`src/rtl/instr_prefetch_queue_if.sv`:
```
// Bus bundle for the instruction prefetch queue: the instruction-memory
// request/grant/response port, the IF/ID valid/ready port and the
// taken-branch redirect input.
//
// Handshake semantics:
//   mem:  mem_req/mem_addr are held stable until mem_gnt is seen high at a
//         rising edge. Exactly one response (mem_rvalid) follows each grant,
//         at the earliest one cycle later, and never in a grant cycle.
//   out:  an entry transfers on a rising edge where out_valid && out_ready
//         (and no redirect). out_instr/out_pc stay stable while out_valid
//         is high and out_ready is low.
interface instr_prefetch_queue_if;
  logic        mem_req;
  logic [63:0] mem_addr;
  logic        mem_gnt;
  logic        mem_rvalid;
  logic [31:0] mem_rdata;

  logic        out_valid;
  logic [31:0] out_instr;
  logic [63:0] out_pc;
  logic        out_ready;

  logic        redirect_valid;
  logic [63:0] redirect_pc;

  // The prefetch queue itself
  modport master (
    output mem_req, mem_addr, out_valid, out_instr, out_pc,
    input  mem_gnt, mem_rvalid, mem_rdata, out_ready,
           redirect_valid, redirect_pc
  );

  // Memory, IF/ID stage and branch unit around it
  modport slave (
    input  mem_req, mem_addr, out_valid, out_instr, out_pc,
    output mem_gnt, mem_rvalid, mem_rdata, out_ready,
           redirect_valid, redirect_pc
  );
endinterface

```
`src/rtl/instr_prefetch_queue.sv`:
```
// Instruction prefetch queue: fetches sequential words from instruction
// memory with a single outstanding request, buffers {instr, pc} pairs in a
// DEPTH-entry FIFO and hands them to IF/ID. A taken-branch redirect flushes
// the FIFO and restarts fetching at the target; a response that was already
// in flight when the redirect hit is dropped via the discard flag.
module instr_prefetch_queue #(
  parameter int          DEPTH    = 4,
  parameter logic [63:0] RESET_PC = 64'd0
) (
  input  logic                       clk,
  input  logic                       reset,      // async, active-low
  instr_prefetch_queue_if.master     bus,
  output logic [$clog2(DEPTH):0]     occupancy,
  output logic [1:0]                 dbg_state
);

  localparam int PTR_W = $clog2(DEPTH);
  localparam int OCC_W = PTR_W + 1;
  localparam logic [OCC_W-1:0] DEPTH_C = OCC_W'(DEPTH);

  typedef enum logic [1:0] {
    S_IDLE = 2'd0,
    S_REQ  = 2'd1,
    S_WAIT = 2'd2
  } state_e;

  state_e             state_q,    state_d;
  logic [63:0]        fetch_pc_q, fetch_pc_d;
  logic [63:0]        req_pc_q,   req_pc_d;
  logic [63:0]        mem_addr_q, mem_addr_d;
  logic               mem_req_q,  mem_req_d;
  logic               discard_q,  discard_d;
  logic [PTR_W-1:0]   wr_ptr_q,   wr_ptr_d;
  logic [PTR_W-1:0]   rd_ptr_q,   rd_ptr_d;
  logic [OCC_W-1:0]   count_q,    count_d;

  logic [31:0]        instr_mem_q [DEPTH];
  logic [63:0]        pc_mem_q    [DEPTH];

  logic               redirect;
  logic               rsp_fire;
  logic               push;
  logic               pop;
  logic               out_valid;

  // The two low bits of the branch target are forced to zero (word fetch)
  logic               unused_redirect_lsbs;
  assign unused_redirect_lsbs = ^bus.redirect_pc[1:0];

  assign redirect  = bus.redirect_valid;
  assign out_valid = (count_q != '0);
  assign rsp_fire  = (state_q == S_WAIT) && bus.mem_rvalid;
  assign push      = rsp_fire && !discard_q && !redirect;
  assign pop       = out_valid && bus.out_ready && !redirect;

  // Next-state logic for the fetch FSM, the PC registers and the FIFO pointers
  always_comb begin
    state_d    = state_q;
    fetch_pc_d = fetch_pc_q;
    req_pc_d   = req_pc_q;
    discard_d  = discard_q;
    wr_ptr_d   = wr_ptr_q;
    rd_ptr_d   = rd_ptr_q;
    count_d    = count_q;

    // Grant: remember the address actually issued; fetch_pc may already
    // point at a redirect target by now.
    if (state_q == S_REQ && bus.mem_gnt) begin
      state_d  = S_WAIT;
      req_pc_d = mem_addr_q;
    end

    if (push) begin
      fetch_pc_d = req_pc_q + 64'd4;
    end

    // A response always retires the discard flag, used or not
    if (rsp_fire) begin
      discard_d = 1'b0;
    end

    // Redirect: retarget, and mark any request that is still to answer.
    // A response landing in the redirect cycle is simply not pushed.
    if (redirect) begin
      fetch_pc_d = {bus.redirect_pc[63:2], 2'b00};
      if (state_q == S_REQ || (state_q == S_WAIT && !bus.mem_rvalid)) begin
        discard_d = 1'b1;
      end
    end

    // FIFO bookkeeping; redirect wins over push and pop
    if (redirect) begin
      wr_ptr_d = '0;
      rd_ptr_d = '0;
      count_d  = '0;
    end else begin
      if (push) wr_ptr_d = wr_ptr_q + PTR_W'(1);
      if (pop)  rd_ptr_d = rd_ptr_q + PTR_W'(1);
      case ({push, pop})
        2'b10:   count_d = count_q + OCC_W'(1);
        2'b01:   count_d = count_q - OCC_W'(1);
        default: count_d = count_q;
      endcase
    end

    // Issue only when the slot for the returning word is guaranteed
    if (state_q == S_IDLE && count_d < DEPTH_C) begin
      state_d = S_REQ;
    end
    if (rsp_fire) begin
      state_d = (count_d < DEPTH_C) ? S_REQ : S_IDLE;
    end

    // Request outputs are registered; the address is loaded on REQ entry
    // and then held until the grant
    mem_req_d  = (state_d == S_REQ);
    mem_addr_d = (state_d == S_REQ && state_q != S_REQ) ? fetch_pc_d : mem_addr_q;
  end

  // Control registers with asynchronous active-low reset
  always_ff @(posedge clk or negedge reset) begin
    if (!reset) begin
      state_q    <= S_IDLE;
      fetch_pc_q <= RESET_PC;
      req_pc_q   <= RESET_PC;
      mem_addr_q <= RESET_PC;
      mem_req_q  <= 1'b0;
      discard_q  <= 1'b0;
      wr_ptr_q   <= '0;
      rd_ptr_q   <= '0;
      count_q    <= '0;
    end else begin
      state_q    <= state_d;
      fetch_pc_q <= fetch_pc_d;
      req_pc_q   <= req_pc_d;
      mem_addr_q <= mem_addr_d;
      mem_req_q  <= mem_req_d;
      discard_q  <= discard_d;
      wr_ptr_q   <= wr_ptr_d;
      rd_ptr_q   <= rd_ptr_d;
      count_q    <= count_d;
    end
  end

  // FIFO storage; cleared on reset so the head reads as zero afterwards
  always_ff @(posedge clk or negedge reset) begin
    if (!reset) begin
      for (int i = 0; i < DEPTH; i++) begin
        instr_mem_q[i] <= '0;
        pc_mem_q[i]    <= '0;
      end
    end else if (push) begin
      instr_mem_q[wr_ptr_q] <= bus.mem_rdata;
      pc_mem_q[wr_ptr_q]    <= req_pc_q;
    end
  end

  assign bus.mem_req   = mem_req_q;
  assign bus.mem_addr  = mem_addr_q;
  assign bus.out_valid = out_valid;
  assign bus.out_instr = instr_mem_q[rd_ptr_q];
  assign bus.out_pc    = pc_mem_q[rd_ptr_q];
  assign occupancy     = count_q;
  assign dbg_state     = state_q;

endmodule

```
`src/flat_wrapper.sv`:
```
// flat-port wrapper written by rule: the top's interface ports become plain ports
module instr_prefetch_queue_flat 
#(
  parameter int          DEPTH    = 4,
  parameter logic [63:0] RESET_PC = 64'd0
)
  (clk, reset, occupancy, dbg_state, bus_mem_req, bus_mem_addr, bus_out_valid, bus_out_instr, bus_out_pc, bus_mem_gnt, bus_mem_rvalid, bus_mem_rdata, bus_out_ready, bus_redirect_valid, bus_redirect_pc);
  instr_prefetch_queue_if bus_i ();
  input  logic clk;
  input  logic reset;
  output logic [$clog2(DEPTH):0] occupancy;
  output logic [1:0] dbg_state;
  output wire logic [$bits(bus_i.mem_req)-1:0] bus_mem_req;
  output wire logic [$bits(bus_i.mem_addr)-1:0] bus_mem_addr;
  output wire logic [$bits(bus_i.out_valid)-1:0] bus_out_valid;
  output wire logic [$bits(bus_i.out_instr)-1:0] bus_out_instr;
  output wire logic [$bits(bus_i.out_pc)-1:0] bus_out_pc;
  input wire logic [$bits(bus_i.mem_gnt)-1:0] bus_mem_gnt;
  input wire logic [$bits(bus_i.mem_rvalid)-1:0] bus_mem_rvalid;
  input wire logic [$bits(bus_i.mem_rdata)-1:0] bus_mem_rdata;
  input wire logic [$bits(bus_i.out_ready)-1:0] bus_out_ready;
  input wire logic [$bits(bus_i.redirect_valid)-1:0] bus_redirect_valid;
  input wire logic [$bits(bus_i.redirect_pc)-1:0] bus_redirect_pc;
  assign bus_mem_req = bus_i.mem_req;
  assign bus_mem_addr = bus_i.mem_addr;
  assign bus_out_valid = bus_i.out_valid;
  assign bus_out_instr = bus_i.out_instr;
  assign bus_out_pc = bus_i.out_pc;
  assign bus_i.mem_gnt = bus_mem_gnt;
  assign bus_i.mem_rvalid = bus_mem_rvalid;
  assign bus_i.mem_rdata = bus_mem_rdata;
  assign bus_i.out_ready = bus_out_ready;
  assign bus_i.redirect_valid = bus_redirect_valid;
  assign bus_i.redirect_pc = bus_redirect_pc;
  instr_prefetch_queue #(.DEPTH(DEPTH), .RESET_PC(RESET_PC)) u_core (.clk(clk), .reset(reset), .bus(bus_i), .occupancy(occupancy), .dbg_state(dbg_state));
endmodule
```
`config.mk`:
```
export PLATFORM = asap7
export DESIGN_NAME = instr_prefetch_queue_flat
export DESIGN_NICKNAME = d
export VERILOG_FILES = /design/src/rtl/instr_prefetch_queue_if.sv /design/src/rtl/instr_prefetch_queue.sv /design/src/flat_wrapper.sv
export SDC_FILE = /design/constraint.sdc
export NUM_CORES = 1
export LEC_CHECK = 0
export BUFFER_PORTS_ARGS = -buffer_cell BUFx2_ASAP7_75t_R
export CAP_MARGIN = 40
export CORE_MARGIN = 1.5
export CORE_UTILIZATION = 50
export CORNER = TC
export CTS_CLUSTER_SIZE = 14
export DETAILED_ROUTE_END_ITERATION = 12
export PLACE_DENSITY = 0.66
export SLEW_MARGIN = 10
export SYNTH_ARGS = -nofsm -noshare
export SYNTH_HDL_FRONTEND = slang
export SYNTH_SLANG_ARGS = --single-unit
```
`constraint.sdc`:
```
# times in ps, capacitances in fF
create_clock -name clk -period 397 [get_ports clk]
set_input_delay 39.7 -clock clk [delete_from_list [all_inputs] [get_ports clk]]
set_output_delay 39.7 -clock clk [all_outputs]
set_load 2 [all_outputs]
```
==> reports/results.ini <==
[finish]
n_antenna_cell = 0
fillers = 4567
area_growth_pct = 19.18
layout_common_cells = DFFASRHQNx1 (587), TIEHIx1 (587), BUFx2 (530), AO21x1 (317), AND2x2 (270)
instances_no_fill = 4361
drive_above_1_share_pct = 36.70
multiInputGateArea_um2 = 194.0
regArea_um2 = 222.5
nets = 4186

[critical_path]
worst_ep_arrival_time_ps = 353
start_kind = flip-flop
worst-r2r-cell-count = 8
path_class = reg2out
r2r-start = u_core.req_pc_q[18]$_DFFE_PN0P_
crit_required_ps = 357
path_max_fanout = 33
r2r-end = u_core.fetch_pc_q[41]$_DFF_PN0_
regToRegSetupSlack_ps = 12
end_kind = primary output

[logic_synthesis]
synth_compound_area_share_pct = 23.75
yosys_register_bits = 587
synth_ff_type = DFFASRHQNx1
synth_comb_area_leader = compound AO/OA/AOI/OAI gates
synthSimpleGateAreaFrac_pct = 18.33
syn_area_um2 = 447.7
synth-seq-area-share_pct = 49.71
synth-adder-area-share_pct = 0
synth-xor-area-share_pct = 0.6807
avgSynthCellArea_um2 = 0.1461
synth_warnings = 1
postSynth.asyncResetShare_pct = 100.0
ys_types = 40
netlist_instances = 3065

[routing]
ant_nets = 0
vias = 32710
via_per_inst = 7.501
drt_wl_total_um = 11170
drc = 0
firstDrtPassIters = 4
drtIter0Drc = 795
wire_per_inst_um = 2.560

[pwr]
p_per_area_nw_per_um2 = 14170
power.total_mw = 7.561
leakage_nw = 430.3
vdd_drop_max_uv = 5031

[place]
hpwl_um = 7114
portBuffers = 266
pre_cts_ws_ps = 17.75
gp_congestion = 0.5603
placed_cells = 4017

[clock_network]
htreeDepth = 2
clockRootBuffer = BUFx8
cts_buffer_depth = 3
clk_pin_slew_ps = 13
cts_tree = built
cts_sinks = 587
clkLatencyLatePin_ps = 100
cts_made_buffers = 47

[sta]
worst_slack_ps = 4.118
holdWs_ps = -1.079
worst_pin_slew_ps = 207.4
rsz0062_at_grt = yes
hold_violations = 2
fmax_ghz = 2.545
finalCritPeriodShare_pct = 98.96
final_max_slew_viol_count = 0
min_period_ps = 392.9
finClkSkew_ps = 11.60
setup_viol = 0
slew_headroom_pct = 35.18

[floorplanning]
ios = 269
dieArea_um2 = 1084
die_h_um = 32.92
start_util_pct = 50.48
fp.coreArea_um2 = 886.9
placementRows = 110
die_w_um = 32.92

[flow_run]
maxCapViolations = 0

[grt]
grt_pass1_vias = 29606
grt_max_degree = 98
grt_pass1_wl_um = 16640
grt.overflow.total = 0
grt.total_usage_pct = 11.90

[worst_hold_path]
hold_path.class = in2async

[outcome]
status = finished with violations
violations = negative hold slack

routing by layer:
metal | vias up | routed length (um) | GRT usage (%)
M7 | - | 0 | 0
M6 | 0 | 3 | 0
M5 | 2 | 189 | 1.380
M4 | 231 | 1481 | 2.914
M3 | 2390 | 5481 | 24.36
M2 | 18595 | 4008 | 29.60
M1 | 11492 | - | -
worst max-delay path: stages, from the launching register on:
cell	delay, ps
DFFASRHQNx1	63
BUFx6f	26
BUFx4	46
NAND2x1	15
OA211x2	37
AO21x1	28
BUFx2	26
how the worst max path moves through the flow:
| stage | from | endpoint | slack [ps] | cells past startpoint |
|---|---|---|---|---|
| 6_report | u_core.rd_ptr_q[0]$_DFFE_PN0P_ | bus_out_pc[34] | 4 | 6 |
| 5_1_grt | u_core.rd_ptr_q[0]$_DFFE_PN0P_ | bus_out_instr[17] | -15 | 5 |
| 4_1_cts | u_core.rd_ptr_q[0]$_DFFE_PN0P_ | bus_out_pc[33] | -3 | 6 |
| 3_5_place_dp | u_core.req_pc_q[15]$_DFFE_PN0P_ | u_core.bus.mem_addr[46]$_DFFE_PN0P_ | 18 | 7 |
| 3_3_place_gp | u_core.req_pc_q[15]$_DFFE_PN0P_ | u_core.bus.mem_addr[46]$_DFFE_PN0P_ | 15 | 7 |
| 2_1_floorplan | u_core.req_pc_q[8]$_DFFE_PN0P_ | u_core.bus.mem_addr[47]$_DFFE_PN0P_ | 28 | 10 |
final cells by class:
class,count,area share [%]
Sequential cell,587,41.71
Multi-Input combinational cell,1926,36.35
Timing Repair Buffer,678,10.67
Tie cell,587,4.812
Clock buffer,50,2.823
Inverter,256,2.121
Tap cell,276,1.508
Timing Repair inverter,1,0.01093
cells by family after synthesis:
kind of cell	Yosys count
compound gates	986
xor+xnor	19
buf+inv	551
flops	587
other cells	1
simple gates	921
power breakdown:
part	switching (mW)	internal, mW	leakage, nW	total (mW)
sequential	0.298	2.22	109	2.52
combinational	1.91	1.71	298	3.62
clock	0.626	0.800	23.8	1.43
total	2.84	4.73	430	7.56
registers in the layout, indices dropped and copies added, names as in the netlist:
register and flops:
u_core.dbg_state 2, u_core.bus.mem_req 1, u_core.occupancy 3, u_core.pc_mem_q 256
u_core.discard_q 1, u_core.req_pc_q 64, u_core.rd_ptr_q 2, u_core.fetch_pc_q 64
u_core.wr_ptr_q 2, u_core.bus.mem_addr 64, u_core.instr_mem_q 128
synthesized netlist by cell type, types with 2 or more instances:
cell type,instances,area [um2]
OR3x1,63,5.511
NOR3x1,5,0.8019
OA22x2,4,0.5832
AO31x2,6,1.400
OA21x2,209,21.33
AND3x2,2,0.2041
NAND2x1,294,25.72
DFFASRHQNx1,587,222.5
BUFx4f,2,0.2333
AO21x1,317,27.73
OA31x2,14,3.062
AND3x1,18,1.575
NAND3x1,2,0.3208
AND5x1,3,0.3499
BUFx6f,6,0.8748
AND4x1,3,0.3062
OR5x1,14,1.633
OR4x1,27,2.756
XNOR2x2,9,1.443
OR2x2,87,7.611
XOR2x2,10,1.604
OAI22x1,6,0.8748
AOI21x1,178,20.76
BUFx2,258,18.81
AOI211x1,2,0.3499
BUFx3,28,2.449
AOI22x1,4,0.5832
AO22x1,15,1.968
INVx1,255,11.15
OAI21x1,95,11.08
AO221x1,23,3.353
NOR2x1,133,11.63
AO32x1,2,0.2333
AND2x2,270,23.62
OA211x2,109,12.71
stage by stage:
step / area, um2 / TNS [ps] / utilization [%]
floorplan: 473.3 / 0 / -
global placement: 491.7 / 0 / 55.44
detailed placement: 491.7 / 0 / 55.44
CTS: 528.0 / -19.53 / 59.53
global route: 533.6 / -282.4 / 60.16
finish: 533.6 / 0 / 60.16
repair_timing:
item / CTS / global route
hold endpoints to repair: 314 / 0
setup buffers: 0 / 8
setup endpoints to repair: 83 / 90
hold buffers: 279 / 0
pin swaps: 4 / 23
gates cloned: 0 / 7
Power figures use the tool's default switching activity.
